==> src/rtl/mod_unit_if.sv <==
// Requester-facing bundle of the divider: start/operands in, ready/done/results out.
// The master modport is the requester side; the slave modport is the divider.
interface mod_unit_if #(
  parameter int WIDTH = 32
);
  logic             start;
  logic             signed_mode;
  logic [WIDTH-1:0] a;
  logic [WIDTH-1:0] b;
  logic             ready;
  logic             done;
  logic [WIDTH-1:0] quotient;
  logic [WIDTH-1:0] remainder;
  logic             div_by_zero;

  modport master (
    output start, signed_mode, a, b,
    input  ready, done, quotient, remainder, div_by_zero
  );

  modport slave (
    input  start, signed_mode, a, b,
    output ready, done, quotient, remainder, div_by_zero
  );
endinterface

==> src/rtl/mod_unit.sv <==
// Restoring radix-2 divider/modulo, signed or unsigned; latency WIDTH+1 (1 on divide-by-zero).
// Backpressure: start is taken only while ready=1; requests while busy are dropped, not queued.
module mod_unit #(
  parameter int WIDTH = 32
) (
  input logic       clk,
  input logic       reset,
  mod_unit_if.slave bus
);
  localparam int CW = $clog2(WIDTH);

  typedef enum logic [1:0] {IDLE, RUN, FIX} state_t;

  state_t           state, state_nxt;
  logic [CW-1:0]    cnt;
  logic [WIDTH-1:0] rem, dvd, dvs;
  logic             q_neg, r_neg, dbz;
  logic             ready_c, accept, fix_c;
  logic [WIDTH-1:0] a_mag, b_mag;
  logic [WIDTH:0]   shifted, trial;
  logic             done_q, dbz_q;
  logic [WIDTH-1:0] quot_q, rem_q;
  logic             b_zero;

  assign b_zero  = (bus.b == '0);
  assign a_mag   = (bus.signed_mode && bus.a[WIDTH-1]) ? -bus.a : bus.a;
  assign b_mag   = (bus.signed_mode && bus.b[WIDTH-1]) ? -bus.b : bus.b;
  // Quotient bits accumulate in dvd as the dividend bits shift out of its top.
  assign shifted = {rem, dvd[WIDTH-1]};
  assign trial   = shifted - {1'b0, dvs};

  always_ff @(posedge clk or negedge reset) begin
    if (!reset) state <= IDLE;
    else        state <= state_nxt;
  end

  always_comb begin
    state_nxt = state;
    case (state)
      IDLE:    if (bus.start) state_nxt = b_zero ? FIX : RUN;
      RUN:     if (cnt == '0) state_nxt = FIX;
      FIX:     state_nxt = IDLE;
      default: state_nxt = IDLE;
    endcase
  end

  always_comb begin
    ready_c = (state == IDLE);
    accept  = ready_c && bus.start;
    fix_c   = (state == FIX);
  end

  always_ff @(posedge clk or negedge reset) begin
    if (!reset) begin
      cnt    <= '0;
      rem    <= '0;
      dvd    <= '0;
      dvs    <= '0;
      q_neg  <= 1'b0;
      r_neg  <= 1'b0;
      dbz    <= 1'b0;
      done_q <= 1'b0;
      dbz_q  <= 1'b0;
      quot_q <= '0;
      rem_q  <= '0;
    end else begin
      done_q <= fix_c;
      if (accept) begin
        dbz   <= b_zero;
        q_neg <= bus.signed_mode && !b_zero && (bus.a[WIDTH-1] ^ bus.b[WIDTH-1]);
        r_neg <= bus.signed_mode && !b_zero && bus.a[WIDTH-1];
        // On divide-by-zero the raw dividend is parked here and returned untouched.
        dvd   <= b_zero ? bus.a : a_mag;
        dvs   <= b_mag;
        rem   <= '0;
        cnt   <= CW'(WIDTH - 1);
      end else if (state == RUN) begin
        rem <= trial[WIDTH] ? shifted[WIDTH-1:0] : trial[WIDTH-1:0];
        dvd <= {dvd[WIDTH-2:0], ~trial[WIDTH]};
        cnt <= cnt - 1'b1;
      end
      if (fix_c) begin
        dbz_q  <= dbz;
        quot_q <= dbz ? '1  : (q_neg ? -dvd : dvd);
        rem_q  <= dbz ? dvd : (r_neg ? -rem : rem);
      end
    end
  end

  assign bus.ready       = ready_c;
  assign bus.done        = done_q;
  assign bus.quotient    = quot_q;
  assign bus.remainder   = rem_q;
  assign bus.div_by_zero = dbz_q;
endmodule

==> src/flat_wrapper.sv <==
// flat-port wrapper written by rule: the top's interface ports become plain ports
module mod_unit_flat 
#(
  parameter int WIDTH = 32
)
  (clk, reset, bus_start, bus_signed_mode, bus_a, bus_b, bus_ready, bus_done, bus_quotient, bus_remainder, bus_div_by_zero);
  mod_unit_if #(.WIDTH(WIDTH)) bus_i ();
  input logic clk;
  input logic reset;
  input wire logic [$bits(bus_i.start)-1:0] bus_start;
  input wire logic [$bits(bus_i.signed_mode)-1:0] bus_signed_mode;
  input wire logic [$bits(bus_i.a)-1:0] bus_a;
  input wire logic [$bits(bus_i.b)-1:0] bus_b;
  output wire logic [$bits(bus_i.ready)-1:0] bus_ready;
  output wire logic [$bits(bus_i.done)-1:0] bus_done;
  output wire logic [$bits(bus_i.quotient)-1:0] bus_quotient;
  output wire logic [$bits(bus_i.remainder)-1:0] bus_remainder;
  output wire logic [$bits(bus_i.div_by_zero)-1:0] bus_div_by_zero;
  assign bus_i.start = bus_start;
  assign bus_i.signed_mode = bus_signed_mode;
  assign bus_i.a = bus_a;
  assign bus_i.b = bus_b;
  assign bus_ready = bus_i.ready;
  assign bus_done = bus_i.done;
  assign bus_quotient = bus_i.quotient;
  assign bus_remainder = bus_i.remainder;
  assign bus_div_by_zero = bus_i.div_by_zero;
  mod_unit #(.WIDTH(WIDTH)) u_core (.clk(clk), .reset(reset), .bus(bus_i));
endmodule
==> config.mk <==
export PLATFORM = asap7
export DESIGN_NAME = mod_unit_flat
export DESIGN_NICKNAME = d
export VERILOG_FILES = /design/src/rtl/mod_unit_if.sv /design/src/rtl/mod_unit.sv /design/src/flat_wrapper.sv
export SDC_FILE = /design/constraint.sdc
export NUM_CORES = 1
export LEC_CHECK = 0
export BUFFER_PORTS_ARGS = -buffer_cell BUFx2_ASAP7_75t_R
export CAP_MARGIN = 20
export CORE_UTILIZATION = 60
export CORNER = TC
export CTS_BUF_LIST = BUFx8_ASAP7_75t_R BUFx16f_ASAP7_75t_R
export CTS_CLUSTER_DIAMETER = 50
export DETAILED_ROUTE_END_ITERATION = 8
export PLACE_DENSITY = 0.82
export SLEW_MARGIN = 40
export SYNTH_ARGS = -nofsm -noshare
export SYNTH_HDL_FRONTEND = slang
export SYNTH_SLANG_ARGS = --single-unit
==> constraint.sdc <==
# times in ps, capacitances in fF
create_clock -name clk -period 550 [get_ports clk]
set_clock_uncertainty 15 [all_clocks]
set_input_delay 27.5 -clock clk [delete_from_list [all_inputs] [get_ports clk]]
set_output_delay 27.5 -clock clk [all_outputs]
set_load 10 [all_outputs]
## Yosys cells after proc, flatten, opt, wreduce, memory -nomap -nowiden

Cells that the tools add are included.

| operators by class | value |
|---|---|
| $add $sub $neg | 6 |
| bitwise logic cells | 2 |
| shift operators | 0 |
| equality and inequality tests | 4 |
| reductions and logical operators | 12 |
| $lt $le $gt $ge | 0 |
| multipliers | 0 |
| multiplexer cells | 18 |
| div/mod/pow operators | 0 |

Operators by type and width:

| kind | number |
|---|---|
| 32-bit two-way mux | 12 |
| 32-bit negator | 4 |
| 33-bit by 32-bit subtractor with 33-bit output | 1 |
| 32-bit zero test | 1 |
| 5-bit two-way mux | 2 |
| 1-bit logical AND | 6 |
| 2-bit two-way mux | 3 |
| 5-bit zero test | 1 |
| 5-bit by 1-bit subtractor with 5-bit output, second input constant | 1 |
| 2-bit case mux with 2 select lines | 1 |
| 2-bit by 1-bit == test with 1-bit output, second input constant | 1 |
| 2-bit == test, second input constant | 1 |
| 2-bit zero test | 1 |
| 2-bit by 1-bit != test with 1-bit output, second input constant | 1 |
| 2-bit != test, second input constant | 1 |
| 2-bit AND reduction | 1 |
| 2-bit nonzero test | 1 |
| 1-bit zero test | 1 |
| 1-bit NOT | 1 |
| 1-bit XOR | 1 |

| word-level totals | value |
|---|---|
| register bits after elaboration | 172 |
| word-level logic and storage cells | 54 |
| bits in latches | 0 |
| memories kept | 0 |
| memory bits (writable) | 0 |
| output and inout port bits | 67 |
| memory bits (read-only) | 0 |

## Longest topological paths before layout

Gate-level depths: netlist of run 1.

| depth | value |
|---|---|
| depth in word-level cells | 4 |
| depth in mapped cells | 14 |
| mapped depth without buffers | 13 |

## Worst setup path before layout of run 1

Ideal clock, no wire load.

| timing path | value |
|---|---|
| kind | in2reg |
| from | input port bus_b[4] |
| to | register u_core.dvd[12] |
| buffers on the path | 1 |
| path slack | 52.6 ps |
| setup time | 19.1 ps |
| stages | 11 |
| data required time | 515.9 ps |
| arrival | 463.3 ps |
| cell sequence | OR5x1 > OR3x1 > OR3x1 > OR5x1 > OR3x1 > OR5x1 > AND3x2 > BUFx6f > OA21x2 > XOR2x2 > AO21x1 |

| between the ends | value |
|---|---|
| longest elaborated chain between the ends | 3 |

Ends and longest elaborated chain:

| what | line | source |
|---|---|---|
| start: declaration | flat_wrapper.sv:13 | `input wire logic [$bits(bus_i.b)-1:0] bus_b;` |
| 32-bit zero test | mod_unit.sv:25 | `assign b_zero = (bus.b == '0);` |
| 32-bit two-way mux | mod_unit.sv:73 | `dvd <= b_zero ? bus.a : a_mag;` |
| 32-bit two-way mux | mod_unit.sv:68 | `if (accept) begin` |
| end signal: assignment | mod_unit.sv:73 |  |
| end signal: assignment | mod_unit.sv:79 | `dvd <= {dvd[WIDTH-2:0], ~trial[WIDTH]};` |
| end: declaration | mod_unit.sv:16 | `logic [WIDTH-1:0] rem, dvd, dvs;` |

No other way between the ends.
A chain may end at the register's enable or synchronous reset.

## Worst setup path after layout of run 1

| timing path | value |
|---|---|
| from | register u_core.dvd[31] |
| to | register u_core.rem[6] |

| between the ends | value |
|---|---|
| longest elaborated chain between the ends | 4 |

Ends and longest elaborated chain:

| what | line | source |
|---|---|---|
| 33-bit by 32-bit subtractor with 33-bit output | mod_unit.sv:30 | `assign trial = shifted - {1'b0, dvs};` |
| 32-bit two-way mux | mod_unit.sv:78 | `rem <= trial[WIDTH] ? shifted[WIDTH-1:0] : trial[WIDTH-1:0];` |
| 32-bit two-way mux | mod_unit.sv:77 | `end else if (state == RUN) begin` |
| 32-bit two-way mux | mod_unit.sv:68 |  |
| end signal: assignment | mod_unit.sv:78 |  |
| end: declaration | mod_unit.sv:16 |  |

No other way between the ends. The select of a mux whose other input is x is not followed.

==> reports/results.ini, run 1 <==
[setup_path]
rrSetupSlack_ps = 24
end_kind = flip-flop
required_ps = 605
worst_r2r_endpoint = u_core.rem[6]
r2r-start = u_core.dvd[31]
crit_fanout = 12
cp_data_arrival_time_ps = 582
start_kind = flip-flop
ff2ff_path_depth = 13
worstSetupPathType = flip-flop to flip-flop

[sta]
relSlewSlack_pct = 43.0
min_period_ps = 526
slew_violations = 0
fmax_ghz = 1.90
post-route-period-util_pct = 95.7
tightest_slew_ps = 182
setup_viol = 0
grt_setup_unrepaired = false
fin_tns_setup_ps = 0
hold_viol = 0
fin_hold_ws_ps = 2.82

[cells_and_area]
layout_commonest_cell = BUFx2
fin_util_pct = 72.7
area_delta_synth_final_pct = 19.4
fillers = 1515
mostFrequentLayoutCells = BUFx2 (281), DFFASRHQNx1 (172), TIEHIx1 (172)
fin_nets = 1899
diodes = 0
multi_input_area_um2 = 117
final-seq-area_um2 = 65.2
final_layout_size_suffix_gt1_share_pct = 45.8
final_cells = 1975

[synthesis]
netlist-cell-type-count = 42
yosysSeqAreaShare_pct = 33.4
yosysWarnings = 1
synthCells = 1407
synthArstFlopShare_pct = 100
synth-main-ff-cell = DFFASRHQNx1
syn_area_per_cell_um2 = 0.139
syn-cell-area_um2 = 195
ys_ff_latch = 172

[min_path]
whs_path_depth = 5
hold_start = bus_b[1]
hold_path_class = primary input to flip-flop
holdPathEnd = u_core.dvs[1]

[global_routing]
grt_start_max_net_pins = 65
grt_pass1_vias = 13694
grt_overflow_total = 0
grt_usage_pct = 12.9
grt_use_m2_pct = 28.3
grt-busiest-layer = M3
grt_pass1_wl_um = 6810
use_m4_pct = 2.32
globalRoutem3Util_pct = 28.9

[floorplanning]
dieArea_um2 = 401
boundaryPins = 135
rows = 66
dieHeight_um = 20.0
core-area_um2 = 320
die_x_um = 20.0
initial_core_util_pct = 60.9

[placement]
portBuffers = 134
dp_hpwl_um = 3140
gp_congestion = 0.606
place_inst = 1793

[route]
antenna_left = 0
num_vias = 15050
viasPerCell = 7.62
route.detailed.drc = 0
wl_m2_um = 1400
wirelength_um = 4330
wl_per_cell_um = 2.19
route.m3.wl_um = 2340
route.m4.wl_um = 468
drtIter0Drc = 417
first_pass_iters = 4

[cts]
post-cts-setup-buffers = 0
insertion_delay_ps = 81
post_cts_resized = 0
clkTransAtPathRegs_ps = 15
cts_root_buf = BUFx8
cts_sinks = 172
cts_tree = done
htreeDepth = 4
numCtsBuffers = 17
clk_path_buf_depth = 2
hold_buffers = 146

[power]
p_seq_share_pct = 25.7
vdd_drop_max_v = 0.00593
p_switching_mw = 1.55
p_leak_nw = 171
p_per_area_nw_per_um2 = 15100
p_comb_share_pct = 62.8
power_mw = 3.52
internal-power_mw = 1.97
swShare_pct = 44.1
power_frac_clock_pct = 11.6

[job]
drv_cap = 0

[outcome]
outcome = finished, final reports clean

metal layers:
metal	vias up	share of wire (%)
M7	-	0
M6	0	0
M1	5551	-
M3	1096	54
M4	114	11
M5	0	2.8
M2	8289	32
synth_stat cells, drive strengths merged (18+ instances only):
cell,n,area [um2]
OA21,79,8.06
OR2,58,5.07
OAI22,30,4.37
AO21,118,10.6
INV,124,5.42
AND4,21,2.14
XNOR2,152,24.5
AND3,53,4.65
AO32,33,3.85
XOR2,35,5.61
NOR2,19,1.66
OAI21,18,2.10
AOI21,33,3.85
OA211,43,5.02
OR3,42,3.67
DFFASRHQN,172,65.2
BUF,93,7.00
AND2,75,6.56
AOI22,31,4.52
MAJ,18,2.36
NAND2,83,7.32
per-stage QoR:
step | setup slack [ps] | instance area (um2)
after floorplan | 52.6 | 203
after global placement | 9.85 | 213
after detailed placement | 4.89 | 214
after CTS | 30.8 | 232
after global routing | 6.23 | 233
final | 23.6 | 233
power groups by stage:
stage | logic, mW | clock network, mW | registers [mW]
4_1_cts | 2.19 | 0.409 | 0.901
2_1_floorplan | 1.96 | 0 | 0.816
6_report | 2.21 | 0.407 | 0.904
3_3_place_gp | 2.13 | 0 | 0.910
5_1_grt | 2.28 | 0.420 | 0.918
3_5_place_dp | 2.16 | 0 | 0.908
layout make-up:
| class | count | area share (%) |
|---|---|---|
| inverter | 124 | 2.34 |
| tie | 172 | 3.23 |
| multi-input combinational | 1017 | 50.4 |
| clock buffer | 18 | 2.35 |
| clock inverter | 14 | 0.927 |
| timing repair buffer | 326 | 11.1 |
| tap | 132 | 1.65 |
| sequential | 172 | 28.0 |
worst max-delay path: stages (launching register included):
cell,delay [ps]
DFFASRHQNx1,79
NAND2x1,29
FAx1,28
INVx1,17
MAJx2,28
AO211x2,32
AND4x1,42
OAI21x1,21
NAND2x1,31
AOI211x1,48
BUFx3,47
NOR2x1,19
XNOR2x2,36
AO32x1,31
registers in the layout (all words and copies together), names as in the netlist:
name	count
u_core.dvd	32
u_core.dvs	32
u_core.q_neg	1
u_core.bus.div_by_zero	1
u_core.bus.done	1
u_core.bus.quotient	32
u_core.dbz	1
u_core.cnt	5
u_core.rem	32
u_core.state	2
u_core.r_neg	1
u_core.bus.remainder	32
cells by family (layout without fill, tap and decap cells):
logic type	after synthesis	in the layout	share of synthesized area (%)
compound gates	424	424	25.2
simple gates	387	387	18.3
buf+inv	217	482	6.37
xor+xnor	187	187	15.4
flops	172	172	33.4
fa+ha+maj	19	19	1.32
other cells	1	172	0.0224
worst max path at each step:
stage	from	end	depth (start not counted)
2_1_floorplan	bus_b[4]	u_core.dvd[12]	11
3_3_place_gp	bus_b[3]	u_core.dvd[2]	12
3_5_place_dp	bus_b[3]	u_core.dvd[22]	12
4_1_cts	u_core.dvs[0]	u_core.rem[11]	14
5_1_grt	u_core.dvs[0]	u_core.rem[6]	14
6_report	u_core.dvd[31]	u_core.rem[6]	13
No activity file was read; power rests on OpenSTA's default activity.
==> inputs of run 2 (changes only) <==
--- a/config.mk
+++ b/config.mk
@@ -7,12 +7,12 @@
 export LEC_CHECK = 0
 export BUFFER_PORTS_ARGS = -buffer_cell BUFx2_ASAP7_75t_R
 export CAP_MARGIN = 20
-export CORE_UTILIZATION = 60
+export CORE_UTILIZATION = 55
 export CORNER = TC
 export CTS_BUF_LIST = BUFx8_ASAP7_75t_R BUFx16f_ASAP7_75t_R
 export CTS_CLUSTER_DIAMETER = 50
 export DETAILED_ROUTE_END_ITERATION = 8
-export PLACE_DENSITY = 0.82
+export PLACE_DENSITY = 0.76
 export SLEW_MARGIN = 40
 export SYNTH_ARGS = -nofsm -noshare
 export SYNTH_HDL_FRONTEND = slang
==> run 2 against run 1 <==
Effect of this change: worst hold slack worse by 0.89 ps; combinational power hardly changed; sequential power hardly changed; critical endpoint is now u_core.rem[11]; critical path depth stayed put; cell count is 0.10% higher; non-clock buffer count is 4 lower; largest cell class unchanged; total power is 0.43% lower.
==> reports/results.ini, run 2 (same netlist as run 1, synthesis figures left out) <==
[route]
drtIter0Drc = 343  ; was 417
first_pass_iters = 6  ; was 4
antenna_left = 0  ; unchanged
viasPerCell = 7.59  ; was 7.62
wirelength_um = 4360  ; was 4330 um
route.detailed.drc = 0  ; unchanged
wl_per_cell_um = 2.20  ; was 2.19 um
num_vias = 14999  ; was 15050

[cells_and_area]
stdcell_area_um2 = 232  ; was 233 um2
final_layout_size_suffix_gt1_share_pct = 45.4  ; was 45.8%
area_delta_synth_final_pct = 18.7  ; was 19.4%
fin_util_pct = 66.2  ; was 72.7%
mostFrequentLayoutCells = BUFx2 (279), DFFASRHQNx1 (172), TIEHIx1 (172)  ; was BUFx2 (281), DFFASRHQNx1 (172), TIEHIx1 (172)
layout_commonest_cell = BUFx2  ; unchanged
final_cells = 1977  ; was 1975
fillers = 1789  ; was 1515
diodes = 0  ; unchanged
multi_input_area_um2 = 117  ; unchanged
final-seq-area_um2 = 65.2  ; unchanged
fin_nets = 1895  ; was 1899

[global_routing]
grt_pass1_vias = 13774  ; was 13694
grt_start_max_net_pins = 110  ; was 65
grt_pass1_wl_um = 6830  ; was 6810 um
grt_usage_pct = 12.2  ; was 12.9%
grt_overflow_total = 0  ; unchanged

[sta]
fin_ws_ps = 17.3  ; was 23.6 ps
fmax_ghz = 1.88  ; was 1.90 GHz
post-route-period-util_pct = 96.9  ; was 95.7%
hold_viol = 0  ; unchanged
setup_viol = 0  ; unchanged
grt_setup_unrepaired = false  ; unchanged
relSlewSlack_pct = 39.5  ; was 43.0%
tightest_slew_ps = 194  ; was 182 ps
fin_hold_ws_ps = 1.93  ; was 2.82 ps
slew_violations = 0  ; unchanged
fin_tns_setup_ps = 0  ; unchanged
min_period_ps = 533  ; was 526 ps

[outcome]
outcome = finished, final reports clean  ; unchanged

[cts]
cts_root_buf = BUFx8  ; unchanged
post-cts-setup-buffers = 0  ; unchanged
clkTransAtPathRegs_ps = 14  ; was 15 ps
hold_buffers = 144  ; was 146
htreeDepth = 4  ; unchanged
insertion_delay_ps = 80  ; was 81 ps
clk_path_buf_depth = 2  ; unchanged
numCtsBuffers = 17  ; unchanged
cts_tree = done  ; unchanged
cts_sinks = 172  ; unchanged

[placement]
dp_slack_ps = 10.5  ; was 4.89 ps
dp_hpwl_um = 3180  ; was 3140 um
place_inst = 1796  ; was 1793
gp_congestion = 0.620  ; was 0.606
portBuffers = 134  ; unchanged
placed_area_um2 = 213  ; was 214 um2

[setup_path]
crit_fanout = 26  ; was 12
r2r-start = u_core.dvs[0]  ; was u_core.dvd[31]
rrSetupSlack_ps = 17  ; was 24 ps
slowest_delay_ps = 78  ; was 79 ps
crit_start = u_core.dvs[0]  ; was u_core.dvd[31]
cp_data_arrival_time_ps = 589  ; was 582 ps
required_ps = 606  ; was 605 ps
worst_r2r_endpoint = u_core.rem[11]  ; was u_core.rem[6]
end_kind = flip-flop  ; unchanged
worstSetupPathType = flip-flop to flip-flop  ; unchanged
start_kind = flip-flop  ; unchanged
path_cells = INVx1, NAND2x1, FAx1, INVx1, MAJx2, AO211x2, AND4x1, OAI21x1, NAND2x1, AO211x2, AND3x1, XNOR2x2, AO32x1  ; was NAND2x1, FAx1, INVx1, MAJx2, AO211x2, AND4x1, OAI21x1, NAND2x1, AOI211x1, BUFx3, NOR2x1, XNOR2x2, AO32x1
crit_slowest_cell = AO211x2  ; was DFFASRHQNx1
ff2ff_path_depth = 13  ; unchanged

[floorplanning]
die_x_um = 20.8  ; was 20.0 um
dieHeight_um = 20.8  ; was 20.0 um
initial_core_util_pct = 55.7  ; was 60.9%
boundaryPins = 135  ; unchanged
core-area_um2 = 350  ; was 320 um2
dieArea_um2 = 434  ; was 401 um2
rows = 69  ; was 66

[power]
vdd_drop_max_v = 0.00577  ; was 0.00593 V
p_leak_nw = 170  ; was 171 nW
p_per_area_nw_per_um2 = 15100  ; about the same
power_mw = 3.51  ; was 3.52 mW

[min_path]
hold_path_class = primary input to asynchronous set/reset pin  ; was primary input to flip-flop

[job]
drv_cap = 0  ; unchanged

## run 2: cell count changes in the layout (fill, tap and decap cells not counted), moves of 2 or more
cell	previous run	this run
BUFx2	281	279
BUFx6f	6	4
BUFx8	2	5
INVx1	122	127
INVx3	5	1
INVx4	0	3
INVx8	4	0
## run 2: where the power goes
part	leakage [nW]	internal, mW	switching [mW]
logic	129	1.09	1.12
registers	30.5	0.647	0.255
clock network	10.1	0.232	0.162
## run 2: how the worst max path moves through the flow
stage,end,slack (ps),cells after the start
floorplan,u_core.dvd[12],53,11
global placement,u_core.dvd[25],17,12
detailed placement,u_core.dvd[25],10,12
CTS,u_core.rem[25],25,13
global route,u_core.rem[25],6,13
finish,u_core.rem[11],17,13
## run 2: per-layer routing
| layer | vias to the layer above | wire length [um] | GRT usage, % |
|---|---|---|---|
| M1 | 5544 | - | - |
| M2 | 8343 | 1460 | 26.5 |
| M3 | 991 | 2360 | 27.3 |
| M4 | 121 | 424 | 2.34 |
| M5 | 0 | 108 | 2.58 |
| M6 | 0 | 0 | 0 |
| M7 | - | 0 | 0 |
## run 2: worst max-delay path: cells and delay by family, from the launching register on
family                     cells  cell delay, ps
buffers and inverters          2              39
xor gates and xnor gates       1              35
AOI/OAI and AO/OA              4             160
adders and majority gates      2              56
DFF                            1              66
and+or+nand+nor                4             136
## run 2: final cells by class
class	count	area share, %
multi-input combinational	1017	50.7
sequential	172	28.1
tie	172	3.25
clock inverter	12	0.478
inverter	124	2.35
timing repair buffer	322	10.8
clock buffer	20	2.52
tap	138	1.74
==> inputs of run 3 (changes only) <==
==> constraint.sdc (replaced) <==
# times in ps, capacitances in fF
create_clock -name clk -period 620 [get_ports clk]
set_clock_uncertainty 15 [all_clocks]
set_input_delay 31 -clock clk [delete_from_list [all_inputs] [get_ports clk]]
set_output_delay 31 -clock clk [all_outputs]
set_load 10 [all_outputs]
==> run 3 against run 2 <==
Effect of this change: sequential power shrank 9.8%; highest routed layer unchanged; clock-buffer cell count increased by 1; critical path type unchanged; die area unchanged; combinational power decreased by 14%.
==> reports/results.ini, run 3 (same netlist as run 1, synthesis figures left out) <==
[sta]
fin_tns_setup_ps = 0  ; unchanged
post-route-period-util_pct = 90.3  ; was 96.9%
relSlewSlack_pct = 41.7  ; was 39.5%
min_period_ps = 560  ; was 533 ps
tightest_slew_ps = 186  ; was 194 ps
slew_violations = 0  ; unchanged
hold_viol = 0  ; unchanged
fin_hold_ws_ps = 3.11  ; was 1.93 ps
grt_setup_unrepaired = false  ; unchanged
fmax_ghz = 1.79  ; was 1.88 GHz
setup_viol = 0  ; unchanged

[global_routing]
grt_pass1_vias = 13263  ; was 13774
grt_start_max_net_pins = 94  ; was 110
grt_pass1_wl_um = 6630  ; was 6830 um
grt_overflow_total = 0  ; unchanged
grt_usage_pct = 11.8  ; was 12.2%

[route]
route.m4.wl_um = 409  ; was 424 um
route.m3.wl_um = 2270  ; was 2360 um
top_layer = M5  ; unchanged
viasPerCell = 7.57  ; was 7.59
wl_m2_um = 1430  ; was 1460 um
num_vias = 14591  ; was 14999
drtIter0Drc = 304  ; was 343
wl_per_cell_um = 2.19  ; was 2.20 um
route.detailed.drc = 0  ; unchanged
antenna_left = 0  ; unchanged
first_pass_iters = 4  ; was 6
wirelength_um = 4220  ; was 4360 um

[floorplanning]
initial_core_util_pct = 55.7  ; unchanged
boundaryPins = 135  ; unchanged
dieHeight_um = 20.8  ; unchanged
core-area_um2 = 350  ; unchanged
dieArea_um2 = 434  ; unchanged
die_x_um = 20.8  ; unchanged
rows = 69  ; unchanged

[cells_and_area]
final-seq-area_um2 = 65.2  ; unchanged
stdcell_area_um2 = 228  ; was 232 um2
fillers = 1813  ; was 1789
fin_util_pct = 65.0  ; was 66.2%
mostFrequentLayoutCells = BUFx2 (254), DFFASRHQNx1 (172), TIEHIx1 (172)  ; was BUFx2 (279), DFFASRHQNx1 (172), TIEHIx1 (172)
area_delta_synth_final_pct = 16.7  ; was 18.7%
layout_commonest_cell = BUFx2  ; unchanged
multi_input_area_um2 = 117  ; unchanged
diodes = 0  ; unchanged
final_layout_size_suffix_gt1_share_pct = 44.2  ; was 45.4%
fin_nets = 1849  ; was 1895

[setup_path]
start_kind = flip-flop  ; unchanged
worstSetupPathType = flip-flop to flip-flop  ; unchanged
required_ps = 674  ; was 606 ps
crit_fanout = 26  ; unchanged
cp_data_arrival_time_ps = 614  ; was 589 ps
end_kind = flip-flop  ; unchanged

[cts]
clk_path_buf_depth = 2  ; unchanged
cts_sinks = 172  ; unchanged
insertion_delay_ps = 82  ; was 80 ps
htreeDepth = 4  ; unchanged
cts_root_buf = BUFx8  ; unchanged
clkTransAtPathRegs_ps = 15  ; was 14 ps
post-cts-setup-buffers = 0  ; unchanged
hold_buffers = 120  ; was 144
cts_tree = done  ; unchanged
numCtsBuffers = 17  ; unchanged

[min_path]
hold_path_class = primary input to flip-flop  ; was primary input to asynchronous set/reset pin

[placement]
gp_congestion = 0.618  ; was 0.620
portBuffers = 134  ; unchanged
placed_area_um2 = 211  ; was 213 um2
dp_hpwl_um = 3080  ; was 3180 um

[power]
p_per_area_nw_per_um2 = 13500  ; was 15100 nW/um2
vdd_drop_max_v = 0.00449  ; was 0.00577 V
power_mw = 3.07  ; was 3.51 mW
p_leak_nw = 166  ; was 170 nW

[job]
drv_cap = 0  ; unchanged

[outcome]
outcome = finished, final reports clean  ; unchanged

[run 3: changes by cell type in the layout (fill, tap and decap cells not counted), sizes merged]
cell | previous run | this run
BUF | 342 | 297
INV | 135 | 132
CKINVDC | 1 | 0
[run 3: metal layers]
metal	vias to the layer above	global-route usage, %
M7	-	0
M1	5448	-
M2	8140	26.1
M5	0	2.56
M3	888	26.0
M4	115	2.29
M6	0	0
[run 3: metrics by stage]
step / worst slack, ps / std cells
floorplan: 119 / 1578
global placement: 46.1 / 1772
detailed placement: 42.1 / 1775
CTS: 67.3 / 1924
global route: 44.1 / 1928
finish: 60.3 / 1928
[run 3: power breakdown]
group	internal [mW]	switching [mW]	leakage [nW]
sequential	0.574	0.240	30.5
combinational	0.939	0.965	125
clock	0.210	0.143	10.3
total	1.72	1.35	166
[run 3: path summary, 6_finish.rpt]
check	cells past startpoint	to	slack, ps	startpoint
min	5	u_core.dvs[4]	3	bus_b[4]
min reg2reg	1	u_core.bus.remainder[27]	41	u_core.bus.remainder[27]
max	12	u_core.rem[11]	60	u_core.dvd[31]
max in group asynchronous	5	u_core.dvs[22]	513	reset
min in group asynchronous	5	u_core.r_neg	10	reset
max reg2reg	12	u_core.rem[11]	60	u_core.dvd[31]
[run 3: cell type report]
cell class,instances,area share (%)
Multi-Input combinational cell,1017,51.6
Sequential cell,172,28.6
Timing Repair Buffer,276,9.34
Tie cell,172,3.30
Clock buffer,21,2.64
Inverter,124,2.39
Tap cell,138,1.77
Clock inverter,8,0.333
[run 3: worst max-delay path, stage by stage, from the launching register on]
cell and delay [ps]:
DFFASRHQNx1 94, NAND2x1 36, FAx1 30, INVx1 17, MAJx2 29, AO211x2 33
AND4x1 43, OAI21x1 19, NAND2x1 30, AO211x2 79, AND3x1 44, XNOR2x2 36
AO32x1 31
